===== config.mk =====
export PLATFORM = ihp-sg13g2
export DESIGN_NAME = sprite_anim_ctrl
export DESIGN_NICKNAME = d
export VERILOG_FILES = /design/src/rtl/sprite_anim_ctrl.sv
export SDC_FILE = /design/constraint.sdc
export NUM_CORES = 1
export LEC_CHECK = 0
export BUFFER_PORTS_ARGS = -buffer_cell sg13g2_buf_2
export CORE_MARGIN = 20
export CORE_UTILIZATION = 35
export DETAILED_ROUTE_END_ITERATION = 8
export GPL_ROUTABILITY_DRIVEN = 0
export GPL_TIMING_DRIVEN = 0
export PLACE_DENSITY = 0.57
export RECOVER_POWER = 25
export SYNTH_ARGS = -nofsm -noshare
export SYNTH_HDL_FRONTEND = slang
export SYNTH_SLANG_ARGS = --single-unit

===== constraint.sdc =====
create_clock -name clk -period 1.29 [get_ports clk]
set_input_delay 0.129 -clock clk [delete_from_list [all_inputs] [get_ports clk]]
set_output_delay 0.129 -clock clk [all_outputs]
set_load 0.1 [all_outputs]

===== src/rtl/sprite_anim_ctrl.sv =====
// Sprite frame sequencer: timebase-driven frame advance, committed only at vsync,
// plus a ROM-latency-aligned pixel mux with a hit-colour override.
module sprite_anim_ctrl #(
  parameter int NUM_FRAMES = 4,
  parameter int PIX_W      = 12,
  parameter int TICK_DIV   = 6000000,
  parameter int HOLD_TICKS = 4,
  parameter int ROM_LAT    = 1,
  parameter logic [PIX_W-1:0] HIT_COLOR = 12'h428,
  localparam int IDX_W     = $clog2(NUM_FRAMES) + 1
) (
  input  logic                        clk,
  input  logic                        rst_n,
  input  logic                        en,
  input  logic [1:0]                  mode,
  input  logic                        start,
  input  logic                        vsync_start,
  input  logic                        hit,
  input  logic [NUM_FRAMES*PIX_W-1:0] frame_pix,
  output logic [PIX_W-1:0]            vga_pix,
  output logic [IDX_W-1:0]            frame_idx,
  output logic                        done
);

  localparam int TCW = $clog2(TICK_DIV + 1);
  localparam int HCW = $clog2(HOLD_TICKS + 1);
  localparam logic [IDX_W-1:0] LAST = IDX_W'(NUM_FRAMES - 1);
  localparam logic [IDX_W-1:0] ONE  = IDX_W'(1);

  logic [TCW-1:0]   r_tick_cnt;
  logic [HCW-1:0]   r_hold_cnt;
  logic             r_pending;
  logic [IDX_W-1:0] r_frame_idx;
  logic             r_dir_dn;
  logic             r_done;
  logic [PIX_W-1:0] r_vga_pix;

  logic             w_tick_wrap, w_hold_wrap, w_swap;
  logic [IDX_W-1:0] w_nxt_idx;
  logic             w_nxt_dir, w_nxt_done;
  logic [IDX_W-1:0] w_idx_d;
  logic             w_hit_d;
  logic [PIX_W-1:0] w_sel_pix;

  assign w_tick_wrap = en && (r_tick_cnt == TCW'(TICK_DIV - 1));
  assign w_hold_wrap = w_tick_wrap && (r_hold_cnt == HCW'(HOLD_TICKS - 1));
  // Swaps are held off while paused so the pending flag stays frozen with the timebase.
  assign w_swap      = en && vsync_start && r_pending;

  always_comb begin
    w_nxt_idx  = r_frame_idx;
    w_nxt_dir  = r_dir_dn;
    w_nxt_done = r_done;
    case (mode)
      2'd0: w_nxt_idx = (r_frame_idx >= LAST) ? '0 : r_frame_idx + ONE;
      2'd1: begin
        if (NUM_FRAMES > 1) begin
          if (!r_dir_dn) begin
            if (r_frame_idx >= LAST) begin
              w_nxt_idx = LAST - ONE;
              w_nxt_dir = 1'b1;
            end else begin
              w_nxt_idx = r_frame_idx + ONE;
            end
          end else begin
            if (r_frame_idx == '0) begin
              w_nxt_idx = ONE;
              w_nxt_dir = 1'b0;
            end else begin
              w_nxt_idx = r_frame_idx - ONE;
            end
          end
        end
      end
      2'd2: begin
        if (!r_done) begin
          if (r_frame_idx >= LAST) begin
            w_nxt_done = 1'b1;
          end else begin
            w_nxt_idx  = r_frame_idx + ONE;
            w_nxt_done = ((r_frame_idx + ONE) == LAST);
          end
        end
      end
      default: ;
    endcase
  end

  always_ff @(posedge clk) begin
    if (!rst_n) begin
      r_tick_cnt  <= '0;
      r_hold_cnt  <= '0;
      r_pending   <= 1'b0;
      r_frame_idx <= '0;
      r_dir_dn    <= 1'b0;
      r_done      <= 1'b0;
    end else if (start) begin
      r_tick_cnt  <= '0;
      r_hold_cnt  <= '0;
      r_pending   <= 1'b0;
      r_frame_idx <= '0;
      r_dir_dn    <= 1'b0;
      r_done      <= 1'b0;
    end else begin
      if (en)          r_tick_cnt <= w_tick_wrap ? '0 : r_tick_cnt + TCW'(1);
      if (w_tick_wrap) r_hold_cnt <= w_hold_wrap ? '0 : r_hold_cnt + HCW'(1);
      r_pending <= (r_pending && !w_swap) || w_hold_wrap;
      if (w_swap) begin
        r_frame_idx <= w_nxt_idx;
        r_dir_dn    <= w_nxt_dir;
        r_done      <= w_nxt_done;
      end
    end
  end

  // Index and hit travel alongside the ROM read so each pixel uses the frame it was addressed with.
  generate
    if (ROM_LAT == 0) begin : g_nolat
      assign w_idx_d = r_frame_idx;
      assign w_hit_d = hit;
    end else begin : g_lat
      logic [ROM_LAT-1:0][IDX_W-1:0] r_idx_pipe;
      logic [ROM_LAT-1:0]            r_hit_pipe;
      always_ff @(posedge clk) begin
        if (!rst_n) begin
          r_idx_pipe <= '0;
          r_hit_pipe <= '0;
        end else begin
          r_idx_pipe[0] <= r_frame_idx;
          r_hit_pipe[0] <= hit;
          for (int i = 1; i < ROM_LAT; i++) begin
            r_idx_pipe[i] <= r_idx_pipe[i-1];
            r_hit_pipe[i] <= r_hit_pipe[i-1];
          end
        end
      end
      assign w_idx_d = r_idx_pipe[ROM_LAT-1];
      assign w_hit_d = r_hit_pipe[ROM_LAT-1];
    end
  endgenerate

  always_comb begin
    w_sel_pix = '0;
    for (int k = 0; k < NUM_FRAMES; k++)
      if (w_idx_d == IDX_W'(k)) w_sel_pix = frame_pix[k*PIX_W +: PIX_W];
  end

  always_ff @(posedge clk) begin
    if (!rst_n) r_vga_pix <= '0;
    else        r_vga_pix <= w_hit_d ? HIT_COLOR : w_sel_pix;
  end

  assign vga_pix   = r_vga_pix;
  assign frame_idx = r_frame_idx;
  assign done      = r_done;

endmodule

Word level (Yosys, flattened, before mapping)
Cells that the tools add are included.

Flip-flop bits (word level): 48. Bits in latches: 0. Bits in writable memories: 0. ROM bits: 0. Input port bits: 56. Output and inout bits: 16. Word-level logic and storage cells: 61. Memories: 0.

Add/sub/neg operators: 4. Multipliers: 0. Divide/modulo/power cells: 0. $lt $le $gt $ge: 1. Equality and inequality tests: 10. Shifts and indexed selects: 0. Mux-type cells: 19. Bitwise operators: 1. Reduce and logical (&&, ||, !) cells: 16.

Operator list (number): 2-to-1 mux 12 bit (4); adder 23 x 1 -> 23 bit (second input constant) (1); equality test 23 bit (second input constant) (1); 2-to-1 mux 23 bit (1); 2-to-1 mux 3 bit (7); equality test 3 x 2 -> 1 bit (second input constant) (4); 2-to-1 mux 11 bit (1); case mux 3 bit (3 select lines) (1); adder 3 x 1 -> 3 bit (second input constant) (2); logical NOT 3 bit (2); logical AND 1 bit (5); 2-to-1 mux 1 bit (5); != test 2 bit (second input constant) (2); AND reduction 2 bit (2); AND reduction 4 bit (1); OR reduction 2 bit (2); equality test 3 x 1 -> 1 bit (second input constant) (1); >= comparator 3 x 2 -> 1 bit (second input constant) (1); nonzero test 3 bit (1); subtractor 3 x 1 -> 3 bit (second input constant) (1); equality test 2 x 1 -> 1 bit (second input constant) (1); equality test 2 bit (second input constant) (1); logical NOT 2 bit (1); logical NOT 1 bit (1); other kinds (2) (2).

Longest topological paths before layout
Gate-level depths: netlist (run 1).

Depth in word-level cells: 6. Mapped depth: 5.

Worst setup path before layout (run 1)
OpenSTA, ideal clock, no wires.

Kind: register to register. From: register r_frame_idx[1] (netlist: frame_idx[1]). To: register r_frame_idx[0] (netlist: frame_idx[0]). Setup time: 126 ps. Data arrival time: 1108 ps. Data required time: 1164 ps. Path slack: 56 ps. Stages on the path, launching flop included: 6. Path buffers: 0. Period minus slack after synthesis: 1234 ps. Cells stage by stage: dfrbpq_1 -> and2_1 -> or4_1 -> a21o_1 -> or3_1 -> a21oi_1.

Longest elaborated chain between the ends: 4.

RTL lines: start: declaration (RTL line 33) `logic [IDX_W-1:0] r_frame_idx;`; start signal: assignment (RTL line 109) `r_frame_idx <= w_nxt_idx;`; >= comparator 3 x 2 -> 1 bit / logical NOT 3 bit (equally long branches); 2-to-1 mux 3 bit, on equally long branches (RTL line 59, 66); 2-to-1 mux 3 bit (RTL line 58) `if (!r_dir_dn) begin`; case mux 3 bit (3 select lines) (RTL line 54) `case (mode)`.

Several ways; a longest one is shown, not always the timed one. A chain may end at the register's enable or synchronous reset.

Worst setup path in the final report (run 1)
From: register r_tick_cnt[1]. To: register r_tick_cnt[13].

Longest elaborated chain between the ends: 3.

RTL lines: start: declaration (RTL line 30) `logic [TCW-1:0] r_tick_cnt;`; start signal: assignment (RTL line 105) `if (en) r_tick_cnt <= w_tick_wrap ? '0 : r_tick_cnt + TCW'(1);`; branches (longest 2 deep; another with adder 23 x 1 -> 23 bit); 2-to-1 mux 23 bit * (RTL line 105).

Mark *: on every way between the ends.

==> out/metrics.cfg, run 1 <==
[clock_network]
cts_root_buffer = buf_4
path_clk_slew_ps = 40
clk_path_buf_depth = 2
cts_hold_buf = 0
numCtsBuffers = 9
cts_max_level = 3
tritoncts = built
clkSinkCount = 48
clk_latency_ps = 230

[detailed_routing]
viasPerCell = 5.11
first_pass_iters = 4
first_iter_violations = 69
vias = 1890
drc_errors = 0
ant_nets = 0
avgRoutedWirePerCell_microns = 22.3
wirelength_mm = 8.24

[timing]
min_period_ps = 1180
whs_ps = 48.1
finalHoldViolCount = 0
tightest_slew_ps = 442
setup_slack_ps = 114
timing.final.crit_share_pct = 91.2
final_max_slew_viol_count = 0
drv_fanout = 0
maxSlewHeadroom_pct = 82.4
setup_viol = 0
max_freq_mhz = 850
worst_clock_skew_ps = 5.02
rsz0062_at_grt = no

[min_path]
worstHoldPathType = in -> reg
min_from = hit

[logic_synthesis]
synth_seq_area_share_pct = 53.0
postSynthRegisterBits = 48
synth_cell_types = 30
synth_area_per_cell_sq_um = 19.4
synthFlopType = dfrbpq_1
synth_warnings = 1
synth_area_sq_um = 4430
syn-instance-count = 229

[worst_setup_path]
worstSetupEndpointType = flop
startpoint_type = flop
startpoint = r_tick_cnt[1]
cp.required_ps = 1400
criticalPathCategory = reg -> reg
critPathMaxFanout = 4
cp.arrival_ps = 1290
rr_startpoint = r_tick_cnt[1]

[global_route]
grt_pass1_wl_mm = 12.9
grt_max_degree = 9
grt-ovfl-total = 0
grt_pass1_vias = 2011
antenna_found_initial = 0
grtUsageTotal_pct = 4.96

[power_and_ir_drop]
power_w = 0.00281
p_leak_nw = 431
clockPowerShare_pct = 20.0
p_per_area_nw_per_um2 = 496
ir_drop_mv = 5.39
p_sw_w = 0.000444
power_frac_comb_pct = 7.5
seqPwrFrac_pct = 72.5
swShare_pct = 15.8
p_int_w = 0.00237

[finish]
fin_util_pct = 46.0
ff_latch_area_sq_um = 2360
antenna_cells = 0
final_cells = 370
area_growth_pct = 27.8
nets = 428
drive_above_1_share_pct = 23.2
n_fill_cell = 767
multiInputGateArea_sq_um = 1990

[place]
pre_cts_slack_ps = -97.8
dpl.hpwl_mm = 6.74
dp_cells = 355
port_buffers = 71

[floorplanning]
floorplan.initialDensity_pct = 36.0
core-area_sq_um = 12300
num_tap_cells = 0
die-area_sq_um = 23300
die_height_microns = 153
die_x_microns = 153
num_rows = 29
ios = 72

[outcome]
status = finished, final reports clean

[job]
cap_violations = 0

Yosys cell counts, types with 2 or more instances:
cell type,count,area [sq um]
nand2_1,14,102
nor4_2,2,43.5
nand4_1,10,109
nor3_1,5,45.4
dfrbpq_1,48,2350
xnor2_1,6,87.1
nor4_1,2,21.8
or2_1,3,27.2
buf_1,4,29.0
nand2b_1,3,27.2
and3_1,3,38.1
mux4_1,12,457
nor2_1,38,276
o21ai_1,5,45.4
nand3_1,12,109
xor2_1,19,276
and2_1,16,145
inv_1,9,49.0
nor2_2,2,21.8
a21oi_1,6,54.4
repair_timing:
action	CTS	global route
setup buffers	4	2
endpoints found under the hold margin	0	0
pin swaps	2	3
endpoints found under the setup margin	16	15
resized for setup	1	5
area by class of cell:
| class | instances | share of cell area [%] |
|---|---|---|
| buffer | 5 | 0.672 |
| clock buffer | 9 | 2.30 |
| inverter | 9 | 0.864 |
| multi-input combinational | 166 | 35.1 |
| sequential | 48 | 41.5 |
| tie | 48 | 6.15 |
| timing repair buffer | 85 | 13.4 |
cell families after synthesis:
logic type | after synthesis | synth area share, %
xor gates and xnor gates | 25 | 8.18
DFF | 48 | 53.0
buffers and inverters | 14 | 1.96
AOI/OAI and AO/OA | 14 | 3.11
other | 1 | 0.164
muxes | 12 | 10.3
and+or+nand+nor | 115 | 23.2
routing by layer:
layer / global-route usage [%] / routed length (microns) / up-vias
Metal1: - / - / 1080
Metal2: 12.3 / 4450 / 796
Metal3: 8.04 / 3740 / 14
Metal4: 0 / 37 / 0
Metal5: 0 / 0 / -
registers in the layout, indices dropped and copies added, names as in the netlist:
register,count
r_tick_cnt,23
vga_pix,12
done,1
g_lat.r_hit_pipe,1
r_pending,1
r_dir_dn,1
frame_idx,3
r_hold_cnt,3
g_lat.r_idx_pipe,3
stage by stage:
stage          instance area, sq um  TNS, ps
5_1_grt                        5670        0
4_1_cts                        5650        0
3_5_place_dp                   5480     -840
6_report                       5670        0
3_3_place_gp                   5420     -543
2_1_floorplan                  4780        0
critical path, cell delays in order, from the launching register on:
cell and delay, ps:
dfrbpq_1 210, nand4_1 130, buf_4 110, buf_1 70, nor4_2 180, nand4_1 180
xor2_1 120, nor2_1 50
worst paths after layout:
| path | slack (ps) | cells after the start | to |
|---|---|---|---|
| setup reg to reg | 110 | 7 | r_tick_cnt[13] |
| hold / removal | 50 | 2 | g_lat.r_hit_pipe |
| hold reg to reg | 290 | 2 | r_hold_cnt[2] |
| setup / recovery | 110 | 7 | r_tick_cnt[13] |
cell usage in the layout, fill, tap and decap left out, types with 3 or more instances in the layout:
master and instances:
buf_2 67, a21oi_1 6, xor2_1 19, xnor2_1 6, and3_1 3, nand2b_1 3, mux4_1 12, dfrbpq_1 46
inv_1 9, nor3_1 5, or2_1 3, buf_1 20, tiehi 48, o21ai_1 5, nor2_1 38, nand2_1 14
buf_4 12, nand3_1 12, and2_1 16, nand4_1 10
power by group through the flow:
stage	Sequential, W	Clock [W]	Combinational [W]
floorplan	0.00213	0	0.0000552
global placement	0.00206	0	0.000210
detailed placement	0.00206	0	0.000214
CTS	0.00203	0.000597	0.000215
global route	0.00203	0.000647	0.000229
finish	0.00204	0.000562	0.000211
Power figures use the tool's default switching activity.
==> inputs of run 2 (changes only) <==
- BUFFER_PORTS_ARGS: -buffer_cell sg13g2_buf_2 -> -buffer_cell sg13g2_buf_4
- CTS_CLUSTER_SIZE: default -> 7
- PLACE_DENSITY: 0.57 -> 0.59
- clock period: 1.29 -> 1 ns (I/O delays scaled with it)
==> out/metrics.cfg, run 2 (synthesized netlist as in run 1, its figures left out) <==
[floorplanning]
die-area_sq_um = 23300
die_height_microns = 153
core-area_sq_um = 12300
num_rows = 29
floorplan.initialDensity_pct = 36.0
die_x_microns = 153
num_tap_cells = 0
ios = 72

[power_and_ir_drop]
p_leak_nw = 403
seqPwrFrac_pct = 69.2
p_sw_w = 0.000610
power_frac_comb_pct = 9.1
swShare_pct = 16.1
p_int_w = 0.00319
p_per_area_nw_per_um2 = 591
ir_drop_mv = 5.59
clockPowerShare_pct = 21.7

[place]
port_buffers = 71
dpl.hpwl_mm = 7.22
pre_cts_slack_ps = -409
dp_cells = 355

[worst_setup_path]
startpoint_type = flop
cp.required_ps = 1120
slowest_delay_ps = 190
crit_path_top_delay_cell = dfrbpq_2
criticalPathCategory = reg -> reg
crit_top_cell = nand3_1
worstSetupEndpointType = flop
cp.arrival_ps = 1280
critPathMaxFanout = 8
crit_chain = nand3_1 -> buf_4 -> nor4_2 -> buf_2 -> buf_1 -> nand3_1 -> xor2_1 -> nor2_1
cp_top_family = simple AND/OR/NAND/NOR gates
critical_path_buf_inv_count = 3

[clock_network]
cts_max_level = 3
clk_latency_ps = 240
clkSinkCount = 48
numCtsBuffers = 9
clk_path_buf_depth = 2
cts_root_buffer = buf_4
path_clk_slew_ps = 50
tritoncts = built

[timing]
setup_viol = 22
finalHoldViolCount = 0
drv_fanout = 0
tns_ps = -2380
maxSlewHeadroom_pct = 82.5
timing.final.crit_share_pct = 116
tightest_slew_ps = 438
max_freq_mhz = 863
rsz0062_at_grt = yes
min_period_ps = 1160
worst_clock_skew_ps = 7.05
final_max_slew_viol_count = 0
whs_ps = 70.3
setup_slack_ps = -158

[min_path]
worstHoldPathType = in -> reg

[outcome]
violations = negative setup slack
status = complete, but fails checks

[global_route]
grt_pass1_vias = 2140
antenna_found_initial = 0
grt_pass1_wl_mm = 14.1
grt-ovfl-total = 0
grt_max_degree = 9
grtUsageTotal_pct = 5.43

[finish]
final_cell_mix = 80 x buf_4, 48 x tiehi, 38 x dfrbpq_1
largest_reg_flops = 23
final_common_cell = buf_4
final_cells = 403
n_fill_cell = 705
nets = 455
multiInputGateArea_sq_um = 2020
antenna_cells = 0
drive_above_1_share_pct = 28.8
top_register = r_tick_cnt
area_growth_pct = 44.8
fin_util_pct = 52.2
ff_latch_area_sq_um = 2370

[detailed_routing]
vias = 2011
first_iter_violations = 64
ant_nets = 0
avgRoutedWirePerCell_microns = 22.7
drc_errors = 0
viasPerCell = 4.99
wirelength_mm = 9.16
first_pass_iters = 4

[job]
cap_violations = 0

run 2: cell types whose count changed in the layout (fill, tap and decap cells not counted), moves of 3 or more:
| cell | before | now |
|---|---|---|
| buf_4 | 12 | 80 |
| buf_2 | 67 | 11 |
| buf_1 | 20 | 35 |
| dfrbpq_1 | 46 | 38 |
| dfrbpq_2 | 2 | 10 |
| buf_8 | 0 | 3 |
| dlygate4sd3_1 | 0 | 3 |
| nand2_1 | 14 | 11 |
| nand2_2 | 1 | 4 |
run 2: path summary, 6_finish.rpt:
path                      start              to  slack, ps  cells after the start
setup reg to reg  r_tick_cnt[6]  r_tick_cnt[19]       -160                      8
setup / recovery  r_tick_cnt[6]  r_tick_cnt[19]       -160                      8
hold / removal               en   r_tick_cnt[0]         70                      3
hold reg to reg   r_hold_cnt[2]   r_hold_cnt[2]        290                      2
run 2: repair_timing:
item	CTS	global route
cloned	0	0
hold endpoints to repair	0	3
setup endpoints to repair	33	28
setup buffers	26	7
gates resized for setup	21	10
pin swaps	22	14
hold buffers	0	3
run 2: power groups by stage:
stage | clock network (W) | logic (W) | registers (W)
floorplan | 0 | 0.0000712 | 0.00275
detailed placement | 0 | 0.000337 | 0.00266
CTS | 0.000864 | 0.000345 | 0.00263
global placement | 0 | 0.000331 | 0.00266
finish | 0.000826 | 0.000344 | 0.00263
global route | 0.000920 | 0.000366 | 0.00262
run 2: metal layers:
layer   GRT usage (%)  wire length (microns)
Metal5              0                      0
Metal4              0                     66
Metal3           9.47                   4480
Metal2           12.6                   4610
run 2: cell type report:
| cell class | instances | area share (%) |
|---|---|---|
| Timing Repair Buffer | 113 | 22.2 |
| Clock buffer | 15 | 2.71 |
| Inverter | 9 | 0.763 |
| Multi-Input combinational cell | 166 | 31.4 |
| Tie cell | 48 | 5.43 |
| Buffer | 4 | 0.593 |
| Sequential cell | 48 | 36.9 |
run 2: stage by stage:
step | total power, W | cell area (sq um)
6_report | 0.00380 | 6420
5_1_grt | 0.00391 | 6420
4_1_cts | 0.00384 | 6330
3_5_place_dp | 0.00300 | 5880
3_3_place_gp | 0.00299 | 5820
2_1_floorplan | 0.00282 | 4790
run 2: worst min-delay path, cell delays in order:
cell	delay [ps]
buf_4	70
xnor2_1	70
nor2_1	30
==> inputs of run 3 (changes only) <==
- ABC_AREA: default -> 1
- PLACE_DENSITY: 0.59 -> 0.57
- clock period: 1 -> 1.3 ns (I/O delays scaled with it)
==> out/metrics.cfg, run 3 <==
[finish]
ff_latch_area_sq_um = 2360
nets = 488
final_cells = 437
top_register = r_tick_cnt
final_cell_mix = 71 x buf_4, 48 x tiehi, 44 x buf_1
multiInputGateArea_sq_um = 1720
area_growth_pct = 40.1
final_common_cell = buf_4
drive_above_1_share_pct = 22.0
n_fill_cell = 713
antenna_cells = 0
largest_reg_flops = 23
fin_util_pct = 51.5

[detailed_routing]
top_layer_used = Metal4
wl_metal2_mm = 4.36
metal3_length_mm = 4.67
wl_metal4_microns = 152
drc_errors = 0
first_iter_violations = 85
avgRoutedWirePerCell_microns = 21.0
vias = 2233
viasPerCell = 5.11
wirelength_mm = 9.18
ant_nets = 0
first_pass_iters = 4

[floorplanning]
die-area_sq_um = 22700
die_height_microns = 151
core-area_sq_um = 11700
floorplan.initialDensity_pct = 36.8
num_tap_cells = 0
ios = 72
num_rows = 28
die_x_microns = 151

[job]
cap_violations = 0

[logic_synthesis]
synth_warnings = 1
yosysTopAreaCell = dfrbpq_1
synthFlopType = dfrbpq_1
synth_seq_area_share_pct = 54.8
syn-instance-count = 279
synth_cell_types = 24
synth_area_leaders = dfrbpq_1 55%, nor2_1 5.7%, nand2_1 5.4%
yosysMostFrequentCell = dfrbpq_1
synth_area_per_cell_sq_um = 15.4
synth_area_sq_um = 4290
synth_commonest_cells = 48 x dfrbpq_1, 37 x inv_1, 34 x nor2_1, 32 x nand2_1, 25 x a21oi_1
postSynthRegisterBits = 48
netlist.area_leader.share_pct = 54.8

[worst_setup_path]
criticalPathCategory = reg -> reg
startpoint = r_tick_cnt[0]
cp.arrival_ps = 1500
cp_top_family = simple AND/OR/NAND/NOR gates
cp.required_ps = 1410
startpoint_type = flop
critical_path_buf_inv_count = 1
crit_path_top_delay_cell = dfrbpq_2
crit_chain = nand2_2 -> nor2_2 -> nand3_1 -> nor3_2 -> nand4_1 -> nor3_2 -> buf_8 -> nand3_1 -> nand2b_2 -> nor2b_2
rr_startpoint = r_tick_cnt[0]
slowest_delay_ps = 190
worstSetupEndpointType = flop
critPathMaxFanout = 8

[outcome]
status = complete, but fails checks
violations = negative setup slack

[clock_network]
numCtsBuffers = 9
clk_latency_ps = 230
clkSinkCount = 48
path_clk_slew_ps = 50
cts_root_buffer = buf_4
clk_path_buf_depth = 2
tritoncts = built
cts_max_level = 3

[timing]
max_freq_mhz = 718
min_period_ps = 1390
tns_ps = -348
drv_fanout = 0
maxSlewHeadroom_pct = 82.3
tightest_slew_ps = 445
timing.final.crit_share_pct = 107
final_max_slew_viol_count = 0
worst_clock_skew_ps = 5.21
finalHoldViolCount = 0
setup_viol = 7
setup_slack_ps = -92.1
rsz0062_at_grt = yes

[power_and_ir_drop]
p_per_area_nw_per_um2 = 482
power_w = 0.00290
ir_drop_mv = 5.66
p_leak_nw = 379

[place]
dpl.hpwl_mm = 7.54
dp_cells = 404
port_buffers = 71

[min_path]
min_from = hit
worstHoldPathType = in -> reg

[global_route]
grt_pass1_vias = 2202
grtUsageTotal_pct = 5.55
grt-ovfl-total = 0
grt_pass1_wl_mm = 14.0
antenna_found_initial = 0
grt_max_degree = 9

-- run 3: cell count changes after synthesis, moves of 5 or more --
cell and delta:
nand2_1 +18, nor3_1 +17, o21ai_1 +5, mux4_1 -12, inv_1 +28, and2_1 -12, a22oi_1 +20, a21oi_1 +19
xor2_1 -19, nor2b_1 +5, xnor2_1 -6
-- run 3: cell type report --
type	count	area share [%]
multi-input cells	187	28.6
flip-flops and latches	48	39.3
tie cells	48	5.79
inverters	37	3.38
plain buffers	6	0.724
repair buffers	95	19.2
clock buffers	16	3.01
-- run 3: path summary, 6_finish.rpt --
check	end	slack (ps)	cells past startpoint
setup reg to reg	r_tick_cnt[22]	-90	10
setup / recovery	r_tick_cnt[22]	-90	10
hold / removal	g_lat.r_hit_pipe	50	3
hold reg to reg	r_hold_cnt[2]	280	2
-- run 3: routing by layer --
metal	global-route usage (%)	vias up
Metal1	-	1251
Metal2	13.1	947
Metal3	9.49	35
Metal4	0	0
Metal5	0	-
-- run 3: through the flow --
| step | cell area, sq um | worst slack [ps] | hold slack, ps |
|---|---|---|---|
| after global placement | 5670 | -317 | 269 |
| after global routing | 6020 | -173 | 22.4 |
| after detailed placement | 5720 | -312 | 273 |
| after floorplan | 4640 | -37.8 | 209 |
| after CTS | 6030 | -94.2 | 32.8 |
| final | 6020 | -92.1 | 46.0 |
-- run 3: cells by family (layout without fill, tap and decap cells) --
kind of cell / Yosys count / after routing / synth area share, %
compound gates: 59 / 59 / 13.7
other cells: 1 / 48 / 0.169
flops: 48 / 48 / 54.8
simple gates: 128 / 128 / 25.6
buf+inv: 43 / 154 / 5.70
-- run 3: where the power goes --
part	internal, W	switching [W]
Clock	0.000315	0.000325
Combinational	0.000103	0.000138
Sequential	0.00202	0.00000404
Total	0.00243	0.000467
-- run 3: what timing repair did --
action / CTS / global route
hold endpoints to repair: 0 / 0
setup buffers: 14 / 6
gates cloned: 0 / 0
pin swaps: 6 / 7
hold buffers: 0 / 0
resized for setup: 8 / 5
endpoints found under the setup margin: 8 / 19
-- run 3: tightest hold or removal path, delay by kind of cell --
kind          cells  cell delay [ps]
buf+inv           2               90
simple gates      1               30
